$ cat config.mk
export PLATFORM = ihp-sg13g2
export DESIGN_NAME = ledring_ws2812_ctl
export DESIGN_NICKNAME = d
export VERILOG_FILES = /design/src/rtl/ledring_ws2812_ctl.sv
export SDC_FILE = /design/constraint.sdc
export NUM_CORES = 1
export LEC_CHECK = 0
export BUFFER_PORTS_ARGS = -buffer_cell sg13g2_buf_2
export CAP_MARGIN = 20
export CORE_MARGIN = 17
export CORE_UTILIZATION = 40
export DETAILED_ROUTE_END_ITERATION = 8
export PLACE_DENSITY = 0.68
export SYNTH_ARGS = -nofsm -noshare
export SYNTH_HDL_FRONTEND = slang
export SYNTH_SLANG_ARGS = --single-unit
$ cat constraint.sdc
create_clock -name clk -period 3.1 [get_ports clk]
set_input_delay 0.31 -clock clk [delete_from_list [all_inputs] [get_ports clk]]
set_output_delay 0.31 -clock clk [all_outputs]
set_load 0.05 [all_outputs]
$ cat src/rtl/ledring_ws2812_ctl.sv
`default_nettype none
// ============================================================================
//  Module   : ledring_ws2812_ctl
//  Purpose  : Avalon-MM slave that holds a 16-pixel colour RAM and streams it
//             to a WS2812-class LED ring as single-wire NRZ bits.
//             The output pin is active-low.
//  Options  : LEDRING_BRIGHTNESS_EN adds an 8-bit global brightness scaler
//             at address 17.
//  Revision : 1.0 - initial release
// ============================================================================
module ledring_ws2812_ctl #(
    parameter int NUM_LEDS     = 16,
    parameter int T0H_CYCLES   = 20,
    parameter int T1H_CYCLES   = 40,
    parameter int BIT_CYCLES   = 63,
    parameter int LATCH_CYCLES = 2600
) (
    input  logic        clk,
    input  logic        reset_n,
    input  logic [4:0]  avs_address,
    input  logic        avs_write,
    input  logic [31:0] avs_writedata,
    input  logic        avs_read,
    output logic [31:0] avs_readdata,
    output logic        led_ring_n
);

    localparam int PIX_W = (NUM_LEDS > 1) ? $clog2(NUM_LEDS) : 1;
    localparam int BIT_W = $clog2(24);
    localparam int CYC_W = $clog2(BIT_CYCLES);
    localparam int LAT_W = $clog2(LATCH_CYCLES);

    localparam logic [2:0] S_IDLE  = 3'd0;
    localparam logic [2:0] S_LOAD  = 3'd1;
    localparam logic [2:0] S_HIGH  = 3'd2;
    localparam logic [2:0] S_LOW   = 3'd3;
    localparam logic [2:0] S_LATCH = 3'd4;

    localparam logic [PIX_W-1:0] C_PIX_LAST = PIX_W'(NUM_LEDS - 1);
    localparam logic [BIT_W-1:0] C_BIT_LAST = BIT_W'(23);
    localparam logic [CYC_W-1:0] C_T0H_LAST = CYC_W'(T0H_CYCLES - 1);
    localparam logic [CYC_W-1:0] C_T1H_LAST = CYC_W'(T1H_CYCLES - 1);
    localparam logic [CYC_W-1:0] C_CYC_LAST = CYC_W'(BIT_CYCLES - 1);
    localparam logic [LAT_W-1:0] C_LAT_LAST = LAT_W'(LATCH_CYCLES - 1);
    localparam logic [4:0]       C_ADDR_CTRL   = 5'd16;
    localparam logic [4:0]       C_ADDR_BRIGHT = 5'd17;

    logic [2:0]       state_q, state_d;
    logic             pending_q, pending_d;
    logic [PIX_W-1:0] pix_q;
    logic [BIT_W-1:0] bit_q;
    logic [CYC_W-1:0] cyc_q;
    logic [LAT_W-1:0] lat_q;
    logic [23:0]      shift_q;     // wire-order GRB bits of the pixel on the line
    logic [23:0]      nxt_q;       // prefetched wire-order bits of the next pixel
    logic [23:0]      ram_q [0:NUM_LEDS-1];
    logic [31:0]      rdata_q, rdata_d;

    logic             w_start, w_addr_pix, w_busy;
    logic             w_high_done, w_bit_done, w_last_bit, w_last_pix;
    logic             w_lat_done, w_prefetch;
    logic [PIX_W-1:0] w_fetch_addr;
    logic [23:0]      w_fetch_rgb, w_fetch_wire;
    logic             w_unused_wdata;

    assign w_start     = avs_write && (avs_address == C_ADDR_CTRL) && avs_writedata[0];
    assign w_addr_pix  = ({27'd0, avs_address} < NUM_LEDS);
    assign w_busy      = (state_q != S_IDLE);
    assign w_last_bit  = (bit_q == C_BIT_LAST);
    assign w_last_pix  = (pix_q == C_PIX_LAST);
    assign w_high_done = (state_q == S_HIGH) && (cyc_q == (shift_q[23] ? C_T1H_LAST : C_T0H_LAST));
    assign w_bit_done  = (state_q == S_LOW) && (cyc_q == C_CYC_LAST);
    assign w_lat_done  = (state_q == S_LATCH) && (lat_q == C_LAT_LAST);
    // Next pixel is fetched once, on the first cycle of the current pixel's last bit
    assign w_prefetch  = (state_q == S_HIGH) && (cyc_q == '0) && w_last_bit && !w_last_pix;
    assign w_unused_wdata = ^avs_writedata[31:24];

    // The same RAM read port serves the frame-start load and the prefetch
    assign w_fetch_addr = (state_q == S_LOAD) ? '0 : (pix_q + PIX_W'(1));
    assign w_fetch_rgb  = ram_q[w_fetch_addr];

`ifdef LEDRING_BRIGHTNESS_EN
    logic [7:0] bright_q;

    function automatic logic [7:0] f_scale(input logic [7:0] c, input logic [7:0] b);
        logic [16:0] prod;
        prod = 17'(c) * (17'(b) + 17'd1);
        return 8'(prod >> 8);
    endfunction

    assign w_fetch_wire = {f_scale(w_fetch_rgb[15:8],  bright_q),
                           f_scale(w_fetch_rgb[23:16], bright_q),
                           f_scale(w_fetch_rgb[7:0],   bright_q)};
`else
    assign w_fetch_wire = {w_fetch_rgb[15:8], w_fetch_rgb[23:16], w_fetch_rgb[7:0]};
`endif

    // FSM state register
    always_ff @(posedge clk) begin
        if (!reset_n) begin
            state_q   <= S_IDLE;
            pending_q <= 1'b0;
        end else begin
            state_q   <= state_d;
            pending_q <= pending_d;
        end
    end

    // FSM next-state and pending-request bookkeeping
    always_comb begin
        state_d   = state_q;
        pending_d = pending_q;
        case (state_q)
            S_IDLE: begin
                // A request that arrived in the final latch cycle restarts from here
                if (w_start || pending_q) begin
                    state_d   = S_LOAD;
                    pending_d = 1'b0;
                end
            end
            S_LOAD:  state_d = S_HIGH;
            S_HIGH:  if (w_high_done) state_d = S_LOW;
            S_LOW: begin
                if (w_bit_done) state_d = (w_last_bit && w_last_pix) ? S_LATCH : S_HIGH;
            end
            S_LATCH: begin
                if (w_lat_done) begin
                    state_d   = pending_q ? S_LOAD : S_IDLE;
                    pending_d = 1'b0;
                end
            end
            default: state_d = S_IDLE;
        endcase
        // Starts while busy collapse into a single pending frame
        if (w_start && (state_q != S_IDLE)) pending_d = 1'b1;
    end

    // FSM output: ring data is high only during the HIGH phase, pin is inverted
    always_comb begin
        led_ring_n = (state_q != S_HIGH);
    end

    // Bit/pixel/latch counters, shift register and prefetch buffer
    always_ff @(posedge clk) begin
        if (!reset_n) begin
            pix_q   <= '0;
            bit_q   <= '0;
            cyc_q   <= '0;
            lat_q   <= '0;
            shift_q <= '0;
            nxt_q   <= '0;
        end else begin
            case (state_q)
                S_LOAD: begin
                    shift_q <= w_fetch_wire;
                    pix_q   <= '0;
                    bit_q   <= '0;
                    cyc_q   <= '0;
                end
                S_HIGH: begin
                    cyc_q <= cyc_q + CYC_W'(1);
                    if (w_prefetch) nxt_q <= w_fetch_wire;
                end
                S_LOW: begin
                    if (w_bit_done) begin
                        cyc_q <= '0;
                        if (w_last_bit) begin
                            bit_q   <= '0;
                            shift_q <= nxt_q;
                            if (!w_last_pix) pix_q <= pix_q + PIX_W'(1);
                        end else begin
                            bit_q   <= bit_q + BIT_W'(1);
                            shift_q <= {shift_q[22:0], 1'b0};
                        end
                    end else begin
                        cyc_q <= cyc_q + CYC_W'(1);
                    end
                end
                default: cyc_q <= '0;
            endcase
            lat_q <= (state_q == S_LATCH) ? (lat_q + LAT_W'(1)) : '0;
        end
    end

    // Pixel RAM write port; contents are deliberately not reset
    always_ff @(posedge clk) begin
        if (avs_write && w_addr_pix) ram_q[avs_address[PIX_W-1:0]] <= avs_writedata[23:0];
    end

`ifdef LEDRING_BRIGHTNESS_EN
    // Brightness register
    always_ff @(posedge clk) begin
        if (!reset_n) bright_q <= 8'hFF;
        else if (avs_write && (avs_address == C_ADDR_BRIGHT)) bright_q <= avs_writedata[7:0];
    end
`endif

    // Read-data mux; unmapped addresses read as zero
    always_comb begin
        rdata_d = '0;
        if (w_addr_pix) rdata_d = {8'h00, ram_q[avs_address[PIX_W-1:0]]};
        else if (avs_address == C_ADDR_CTRL) rdata_d = {30'd0, pending_q, w_busy};
`ifdef LEDRING_BRIGHTNESS_EN
        else if (avs_address == C_ADDR_BRIGHT) rdata_d = {24'd0, bright_q};
`endif
    end

    // Read data register gives a fixed one-cycle read latency
    always_ff @(posedge clk) begin
        if (!reset_n) rdata_q <= '0;
        else if (avs_read) rdata_q <= rdata_d;
    end

    assign avs_readdata = rdata_q;

endmodule
`default_nettype wire

==> flow_metrics.env, run 1 <==
export IMPL_rsz0062_at_grt="false"
export IMPL_yosysUniqueCellTypes=40
export IMPL_coreArea_sq_mm=0.1217
export IMPL_highest_layer="Metal5"
export IMPL_synth_common_cells="dfrbpq_1, mux2_1, o21ai_1, mux4_1, nor2_1"
export IMPL_area_delta_synth_final_pct=13.07
export IMPL_syn_area_per_cell_sq_um=20.95
export IMPL_synth_seq_area_share=0.4858
export IMPL_hold_buffers=0
export IMPL_period_minus_slack_ps=2475
export IMPL_crit_chain="buf_1 > and2_1 > xnor2_1 > buf_1 > buf_1 > a22oi_1 > o21ai_1 > nand3_1 > o21ai_1"
export IMPL_drtIter0Drc=1494
export IMPL_cpMostUsedCell="buf_1"
export IMPL_drc=0
export IMPL_drv_cap=0
export IMPL_diodes=0
export IMPL_cts_sinks=487
export IMPL_synth_seq_cells=487
export IMPL_dp_hpwl_mm=87.23
export IMPL_worst_skew_pair_late_latency_ps=340
export IMPL_cpMaxStageDelayCell="xnor2_1"
export IMPL_r2r_end="nxt_q[5]"
export IMPL_slew_viol_final=0
export IMPL_yosys_most_used_dff="dfrbpq_1"
export IMPL_fin_crit_sh=0.7982
export IMPL_detail_route_wl_per_cell_um=38.77
export IMPL_vias_per_cell=6.819
export IMPL_die_width_um=384.4
export IMPL_min_to="ram_q[15][13]"
export IMPL_fp_row_count=92
export IMPL_grt_use_total=0.09974
export IMPL_num_tap_cells=0
export IMPL_cp_end_kind="flip-flop"
export IMPL_start_kind="flip-flop"
export IMPL_reg2reg_from="pix_q[1]"
export IMPL_max_stage_delay_ps=450
export IMPL_synth_area_sq_mm=0.04911
export IMPL_cts_tree="built"
export IMPL_min_from="avs_writedata[13]"
export IMPL_ctsResizeCount=0
export IMPL_synth_top_area_share=0.4858
export IMPL_p_leak_nw=4478
export IMPL_cp_data_required_time_ps=3300
export IMPL_syn_inst=2344
export IMPL_dp_worst_setup_slack_ps=674.9
export IMPL_synthTopCellsByArea="dfrbpq_1, mux2_1, mux4_1, o21ai_1, buf_8"
export IMPL_crit_family="buffers and inverters"
export IMPL_finalSetupTns_ps=0
export IMPL_crit_type="flip-flop to flip-flop"
export IMPL_antenna_found_initial=0
export IMPL_hold_depth=2
export IMPL_reg2reg_depth=9
export IMPL_layout_nets=3002
export IMPL_cts_setup_buffers=0
export IMPL_violations="max-fanout violations"
export IMPL_ys_warn_count=1
export IMPL_drtAntennaViolNets=0
export IMPL_drv_fanout=1
export IMPL_fin_skew_ps=11.60
export IMPL_r2r_setup_slack_ps=630
export IMPL_clockBufferDepth=3
export IMPL_die_h_um=384.4
export IMPL_max_slew_worst_pin_slew_ps=816.9
export IMPL_route_layer_metal2_wl_mm=56.08
export IMPL_worst_slack_ps=625.4
export IMPL_power_per_cell_area_mw_per_mm2=332.5
export IMPL_min_path_type="primary input to flip-flop"
export IMPL_wl_mm=114.9
export IMPL_gr_total_overflow=0
export IMPL_die_area_sq_mm=0.1478
export IMPL_place_congestion=0.4839
export IMPL_power_mw=18.47
export IMPL_h_tree_depth=4
export IMPL_layout_drive_gt1_share=0.05704
export IMPL_arrival_ps=2670
export IMPL_fillers=6887
export IMPL_dr_wl_metal3_mm=51.49
export IMPL_ir_drop_mv=5.914
export IMPL_vias=20206
export IMPL_num_io_pins=74
export IMPL_cts_buffers=78
export IMPL_grt_max_degree=17
export IMPL_metal4_length_mm=6.779
export IMPL_netlist_top_cell_by_area="dfrbpq_1"
export IMPL_hold_viol=0
export IMPL_yosysMostFrequentCell="dfrbpq_1"
export IMPL_clock_fmax_ghz=0.4041
export IMPL_crit_path_max_fanout=8
export IMPL_setup_viol=0
export IMPL_grt_pass1_vias=20516
export IMPL_relSlewSlack=0.6742
export IMPL_run_status="finished, violations left"
export IMPL_initial_utilization=0.4036
export IMPL_clockRootBuffer="buf_16"
export IMPL_first_pass_iters=5
export IMPL_clkTransAtPathRegs_ps=30
export IMPL_grt_pass1_wl_mm=167.2
export IMPL_portBuffers=57
export IMPL_cp_buffers_inverters=3
-- worst max path at each step --
stage | startpoint | end | slack [ps] | cells after the start
6_report | pix_q[1] | nxt_q[5] | 630 | 9
5_1_grt | pix_q[1] | nxt_q[5] | 430 | 9
4_1_cts | pix_q[1] | nxt_q[5] | 650 | 9
3_5_place_dp | pix_q[1] | nxt_q[5] | 670 | 9
3_3_place_gp | pix_q[1] | nxt_q[13] | 680 | 10
2_1_floorplan | state_q[1] | nxt_q[21] | 1670 | 10
-- registers in the layout, indices dropped and copies added, names as in the netlist --
register / cells
pending_q: 1
pix_q: 4
ram_q: 384
lat_q: 12
bit_q: 5
cyc_q: 6
shift_q: 24
avs_readdata: 24
state_q: 3
nxt_q: 24
-- final cells by class --
class / instances / area, sq um / area share
Clock buffer: 81 / 3674 / 0.06617
Clock inverter: 1 / 5.443 / 0.00009802
Inverter: 50 / 272.2 / 0.004901
Multi-Input combinational cell: 1514 / 21540 / 0.3879
Sequential cell: 487 / 23860 / 0.4296
Tie cell: 495 / 3593 / 0.06470
Timing Repair Buffer: 335 / 2589 / 0.04663
-- power by group --
| part | internal [mW] | switching, mW | total, mW |
|---|---|---|---|
| sequential | 9.86 | 0.569 | 10.4 |
| combinational | 1.16 | 1.09 | 2.26 |
| clock | 3.80 | 1.98 | 5.78 |
-- stage by stage --
step / hold WS (ps) / area (sq um) / util / std cells
finish: 180.4 / 55530 / 0.4563 / 2963
global route: 53.36 / 55530 / 0.4563 / 2963
CTS: 81.82 / 55530 / 0.4563 / 2963
detailed placement: 290.3 / 51850 / 0.4261 / 2881
global placement: 279.4 / 51850 / 0.4261 / 2881
floorplan: 266.0 / 52690 / - / 2837
-- worst reg2reg max path, delay by kind of cell, from the launching register on --
| family | cells | stage delay, ps |
|---|---|---|
| flops | 1 | 210 |
| simple gates | 2 | 500 |
| compound gates | 3 | 370 |
| xor+xnor | 1 | 450 |
| buf+inv | 3 | 800 |
-- logic make-up after synthesis --
kind of cell           after synthesis  share of synthesized area
other                                2                  0.0002956
flip-flops                         487                     0.4858
AO/OA/AOI/OAI                      437                    0.08921
buffers and inverters              341                    0.07534
XOR/XNOR                            23                   0.006798
AND/OR/NAND/NOR                    500                    0.08664
multiplexers                       554                     0.2559
-- per-layer routing --
metal   vias up  GRT usage
Metal1     9664          -
Metal2     9608     0.2355
Metal3      871     0.1640
Metal4       63   0.006761
Metal5        -          0
-- placed cells by master, fill, tap and decap left out, types with 2 or more instances in the layout --
master / count
a22oi_1: 74
nand3b_1: 10
nand3_1: 59
tiehi: 487
nor2_1: 122
o21ai_1: 222
nand2_1: 114
dfrbpq_1: 487
nand2b_1: 59
buf_2: 66
xor2_1: 9
tielo: 8
and2_2: 2
nor2b_2: 2
xnor2_1: 14
nor3_2: 2
a221oi_1: 34
a21oi_1: 81
nor2_2: 5
and3_1: 4
nor3_1: 26
buf_16: 81
buf_1: 265
or2_1: 9
or4_1: 2
mux4_1: 126
nand2_2: 3
nor4_1: 3
or3_1: 2
a21o_1: 23
nor2b_1: 35
buf_4: 3
and2_1: 29
a21oi_2: 3
mux2_1: 428
nand4_1: 9
and4_1: 2
inv_1: 51
(Power assumes the default switching activity.)
==> run 2, diff against run 1 <==
- PLACE_DENSITY: 0.68 -> 0.7
- clock period: 3.1 -> 2.1 ns (I/O delays scaled with it)
==> run 2 against run 1 <==
The flow still finishes with violations (max-fanout violations). Sequential share of layout area fell by 0.55 points. First-iteration DRC count fell by 14%. Global-route usage hardly changed. Combinational power grew 46%. Power grew 47%. Die area unchanged. Largest cell class unchanged.
==> flow_metrics.env, run 2 (synthesized netlist as in run 1, its figures left out) <==
export IMPL_antenna_found_initial=0
export IMPL_crit_path_max_fanout=8
export IMPL_cp_end_kind="flip-flop"
export IMPL_min_path_type="primary input to flip-flop"
export IMPL_layout_nets=3052
export IMPL_first_pass_iters=5
export IMPL_worst_slack_ps=183.9
export IMPL_cp_depth=9
export IMPL_reg2reg_depth=9
export IMPL_violations="max-fanout violations"
export IMPL_hold_depth=2
export IMPL_grt_pass1_wl_mm=164.9
export IMPL_drv_fanout=1
export IMPL_power_mw=27.18
export IMPL_fin_crit_sh=0.9124
export IMPL_max_stage_delay_ps=290
export IMPL_fp_row_count=92
export IMPL_area_delta_synth_final_pct=14.53
export IMPL_finalSetupTns_ps=0
export IMPL_multi_input_area_sq_mm=0.02154
export IMPL_detail_route_wl_per_cell_um=38.09
export IMPL_rsz0062_at_grt="false"
export IMPL_setup_viol=0
export IMPL_grt_max_degree=17
export IMPL_ir_drop_mv=18.23
export IMPL_vias=19763
export IMPL_num_io_pins=74
export IMPL_coreArea_sq_mm=0.1217
export IMPL_fin_skew_ps=14.67
export IMPL_cp_data_required_time_ps=2290
export IMPL_final_cell_mix="dfrbpq_1, tiehi, mux2_1"
export IMPL_run_status="finished, violations left"
export IMPL_num_tap_cells=0
export IMPL_die_width_um=384.4
export IMPL_h_tree_depth=4
export IMPL_dp_worst_setup_slack_ps=226.0
export IMPL_arrival_ps=2100
export IMPL_fillers=6926
export IMPL_start_kind="flip-flop"
export IMPL_clkTransAtPathRegs_ps=30
export IMPL_diodes=0
export IMPL_cp_buffers_inverters=2
export IMPL_wl_mm=114.8
export IMPL_hold_viol=0
export IMPL_crit_type="flip-flop to flip-flop"
export IMPL_ctsResizeCount=0
export IMPL_p_leak_nw=4425
export IMPL_grt_use_total=0.09978
export IMPL_drtIter0Drc=1292
export IMPL_clockRootBuffer="buf_16"
export IMPL_relSlewSlack=0.7564
export IMPL_clock_fmax_ghz=0.5219
export IMPL_slew_viol_final=0
export IMPL_portBuffers=57
export IMPL_initial_utilization=0.4036
export IMPL_largest_reg_flops=384
export IMPL_dp_hpwl_mm=85.97
export IMPL_cts_tree="built"
export IMPL_cts_sinks=487
export IMPL_die_area_sq_mm=0.1478
export IMPL_period_minus_slack_ps=1916
export IMPL_place_area_sq_mm=0.05255
export IMPL_cpMaxStageDelayCell="dfrbpq_1"
export IMPL_fin_area_sq_mm=0.05625
export IMPL_max_slew_worst_pin_slew_ps=610.8
export IMPL_gr_total_overflow=0
export IMPL_grt_pass1_vias=20196
export IMPL_crit_family="simple AND/OR/NAND/NOR gates"
export IMPL_clockBufferDepth=3
export IMPL_die_h_um=384.4
export IMPL_cts_buffers=78
export IMPL_route_layer_metal2_wl_mm=54.17
export IMPL_power_per_cell_area_mw_per_mm2=483.3
export IMPL_dr_wl_metal3_mm=54.74
export IMPL_vias_per_cell=6.559
export IMPL_cpMostUsedCell="o21ai_1"
export IMPL_drtAntennaViolNets=0
export IMPL_crit_chain="and2_1 > xnor2_1 > buf_4 > nor2_2 > buf_1 > a22oi_1 > o21ai_1 > nand3_1 > o21ai_1"
export IMPL_drc=0
export IMPL_worst_skew_pair_late_latency_ps=340
export IMPL_metal4_length_mm=5.717
export IMPL_regArea_sq_mm=0.02386
export IMPL_layout_drive_gt1_share=0.07999
export IMPL_place_congestion=0.4807
export IMPL_drv_cap=0
[run 2: final timing paths]
| kind | startpoint | to | slack (ps) |
|---|---|---|---|
| worst min-delay path | avs_read | avs_readdata[1] | 70 |
| worst max register to register | pix_q[1] | nxt_q[12] | 180 |
| worst max-delay path | pix_q[1] | nxt_q[12] | 180 |
| worst min register to register | lat_q[0] | lat_q[0] | 290 |
[run 2: report_power, final]
group	internal (mW)	switching, mW
Sequential	14.5	0.833
Combinational	1.75	1.56
Clock	5.60	2.88
[run 2: worst reg2reg max path, delay by kind of cell, from the launching register on]
| kind | cells | stage delay [ps] |
|---|---|---|
| and+or+nand+nor | 3 | 590 |
| buffers and inverters | 2 | 380 |
| AOI/OAI and AO/OA | 3 | 380 |
| DFF | 1 | 290 |
| xor gates and xnor gates | 1 | 130 |
[run 2: per-layer routing]
layer   vias to the layer above  part of all wire  track usage
Metal5                        -            0.0012            0
Metal4                       18             0.050     0.003451
Metal3                      720              0.48       0.1745
Metal2                     9252              0.47       0.2259
Metal1                     9773                 -            -
[run 2: stage by stage]
step | hold slack [ps] | utilization | cells
2_1_floorplan | 266.0 | - | 2837
3_3_place_gp | 281.0 | 0.4319 | 2930
3_5_place_dp | 285.8 | 0.4319 | 2930
4_1_cts | 19.30 | 0.4621 | 3012
5_1_grt | 1.341 | 0.4622 | 3013
6_report | 71.22 | 0.4622 | 3013
[run 2: final cells by class]
type	count	share of cell area
inverters	50	0.004839
multi-input cells	1514	0.3829
clock inverters	1	0.00009677
tie cells	495	0.06387
flip-flops and latches	487	0.4241
repair buffers	385	0.05880
clock buffers	81	0.06532
[run 2: what timing repair did]
item | 4_1_cts | 5_1_grt
hold buffers | 0 | 1
setup buffers | 0 | 0
hold endpoints to repair | 0 | 1
==> run 3, diff against run 2 <==
- CTS_BUF_LIST: not set -> sg13g2_buf_4
==> run 3 against run 2 <==
The run still ends with max-fanout violations unresolved. Clock power is 47% lower. Non-clock buffer count is 26 higher. Global-route usage hardly changed. Final cell count is 3.4% higher. Routed wire length is 0.38% higher. Flip-flop and latch count stayed put. Largest cell class unchanged. Highest routed layer unchanged.
==> flow_metrics.env, run 3 (synthesized netlist as in run 1, its figures left out) <==
export IMPL_crit_path_max_fanout=8
export IMPL_reg2reg_from="pix_q[1]"
export IMPL_grt_max_degree=17
export IMPL_cts_sinks=487
export IMPL_reg2reg_depth=9
export IMPL_fin_crit_sh=0.9181
export IMPL_fillers=7081
export IMPL_fin_skew_ps=31.59
export IMPL_coreArea_sq_mm=0.1217
export IMPL_diodes=0
export IMPL_h_tree_depth=4
export IMPL_dp_cells=2930
export IMPL_detail_route_wl_per_cell_um=36.98
export IMPL_power_per_cell_area_mw_per_mm2=421.4
export IMPL_final_cell_mix="dfrbpq_1, tiehi, mux2_1"
export IMPL_max_slew_worst_pin_slew_ps=619.7
export IMPL_ctsResizeCount=0
export IMPL_dp_hpwl_mm=85.97
export IMPL_die_width_um=384.4
export IMPL_clockRootBuffer="buf_4"
export IMPL_slew_viol_final=0
export IMPL_multi_input_area_sq_mm=0.02154
export IMPL_rsz0062_at_grt="false"
export IMPL_r2r_setup_slack_ps=170
export IMPL_p_leak_nw=4437
export IMPL_layout_nets=3104
export IMPL_worst_slack_ps=172.0
export IMPL_vias=20058
export IMPL_clkTransAtPathRegs_ps=50
export IMPL_fin_area_sq_mm=0.05490
export IMPL_regArea_sq_mm=0.02386
export IMPL_setup_viol=0
export IMPL_num_tap_cells=0
export IMPL_place_area_sq_mm=0.05255
export IMPL_startpoint="pix_q[1]"
export IMPL_first_pass_iters=5
export IMPL_initial_utilization=0.4036
export IMPL_cts_buffers=104
export IMPL_cts_tree="built"
export IMPL_fp_row_count=92
export IMPL_start_kind="flip-flop"
export IMPL_grt_use_total=0.09982
export IMPL_area_delta_synth_final_pct=11.79
export IMPL_vias_per_cell=6.439
export IMPL_wl_mm=115.2
export IMPL_gr_total_overflow=0
export IMPL_final_cells=3115
export IMPL_drtIter0Drc=1424
export IMPL_cp_data_required_time_ps=2490
export IMPL_hold_depth=5
export IMPL_portBuffers=57
export IMPL_clock_fmax_ghz=0.5187
export IMPL_endpoint="nxt_q[13]"
export IMPL_largest_reg_flops=384
export IMPL_period_minus_slack_ps=1928
export IMPL_violations="max-fanout violations"
export IMPL_run_status="finished, violations left"
export IMPL_die_h_um=384.4
export IMPL_r2r_end="nxt_q[13]"
export IMPL_drc=0
export IMPL_layout_drive_gt1_share=0.09117
export IMPL_die_area_sq_mm=0.1478
export IMPL_ir_drop_mv=9.755
export IMPL_grt_pass1_wl_mm=165.2
export IMPL_cp_end_kind="flip-flop"
export IMPL_fin_hold_ws_ps=64.27
export IMPL_drv_fanout=1
export IMPL_dp_worst_setup_slack_ps=226.0
export IMPL_clockBufferDepth=3
export IMPL_hold_viol=0
export IMPL_min_path_type="primary input to flip-flop"
export IMPL_drv_cap=0
export IMPL_crit_type="flip-flop to flip-flop"
export IMPL_grt_pass1_vias=20476
export IMPL_arrival_ps=2320
export IMPL_place_congestion=0.4807
export IMPL_antenna_found_initial=1
export IMPL_finalSetupTns_ps=0
export IMPL_worst_skew_pair_late_latency_ps=560
export IMPL_drtAntennaViolNets=0
export IMPL_relSlewSlack=0.7529
export IMPL_num_io_pins=74
[run 3: cell count changes in the layout (fill, tap and decap cells not counted), sizes merged]
cell         previous run  this run
inv                    51        95
buf                   465       497
dlygate4sd3             1        27
[run 3: cell type report]
| cell class | count | share of cell area |
|---|---|---|
| tie cells | 495 | 0.06544 |
| multi-input cells | 1514 | 0.3923 |
| inverters | 50 | 0.004957 |
| clock inverters | 45 | 0.004891 |
| repair buffers | 411 | 0.06798 |
| flip-flops and latches | 487 | 0.4345 |
| clock buffers | 113 | 0.02988 |
[run 3: how the worst min path moves through the flow]
| stage | start | to | slack, ps |
|---|---|---|---|
| floorplan | nxt_q[14] | nxt_q[14] | 270 |
| global placement | shift_q[8] | shift_q[8] | 280 |
| detailed placement | lat_q[0] | lat_q[0] | 290 |
| CTS | avs_write | pending_q | 10 |
| global route | avs_write | pending_q | 3 |
| finish | avs_write | pending_q | 60 |
[run 3: metal layers]
| metal | global-route usage | vias up | wire length (um) |
|---|---|---|---|
| Metal5 | 0 | - | 294 |
| Metal4 | 0.003366 | 26 | 5357 |
| Metal3 | 0.1751 | 705 | 54940 |
| Metal2 | 0.2253 | 9402 | 54600 |
| Metal1 | - | 9925 | - |
[run 3: power breakdown]
group | switching (mW) | total (mW) | internal, mW
clock network | 2.42 | 4.47 | 2.05
logic | 1.58 | 3.35 | 1.77
registers | 0.834 | 15.3 | 14.5
[run 3: what timing repair did]
item | CTS | global route
hold endpoints to repair | 196 | 0
setup buffers | 0 | 0
setup endpoints to repair | 0 | 0
hold buffers | 27 | 0
[run 3: through the flow]
| step | utilization | total power [mW] |
|---|---|---|
| 6_report | 0.4512 | 23.13 |
| 5_1_grt | 0.4512 | 23.86 |
| 4_1_cts | 0.4512 | 23.03 |
| 3_5_place_dp | 0.4319 | 18.69 |
| 3_3_place_gp | 0.4319 | 18.62 |
| 2_1_floorplan | - | 17.71 |
[run 3: critical path, cell delays in order (launching register included)]
cell and delay, ps:
dfrbpq_1 290, and2_1 260, xnor2_1 130, buf_4 150, nor2_2 120, buf_1 230, a22oi_1 110, o21ai_1 120
nand3_1 210, o21ai_1 140
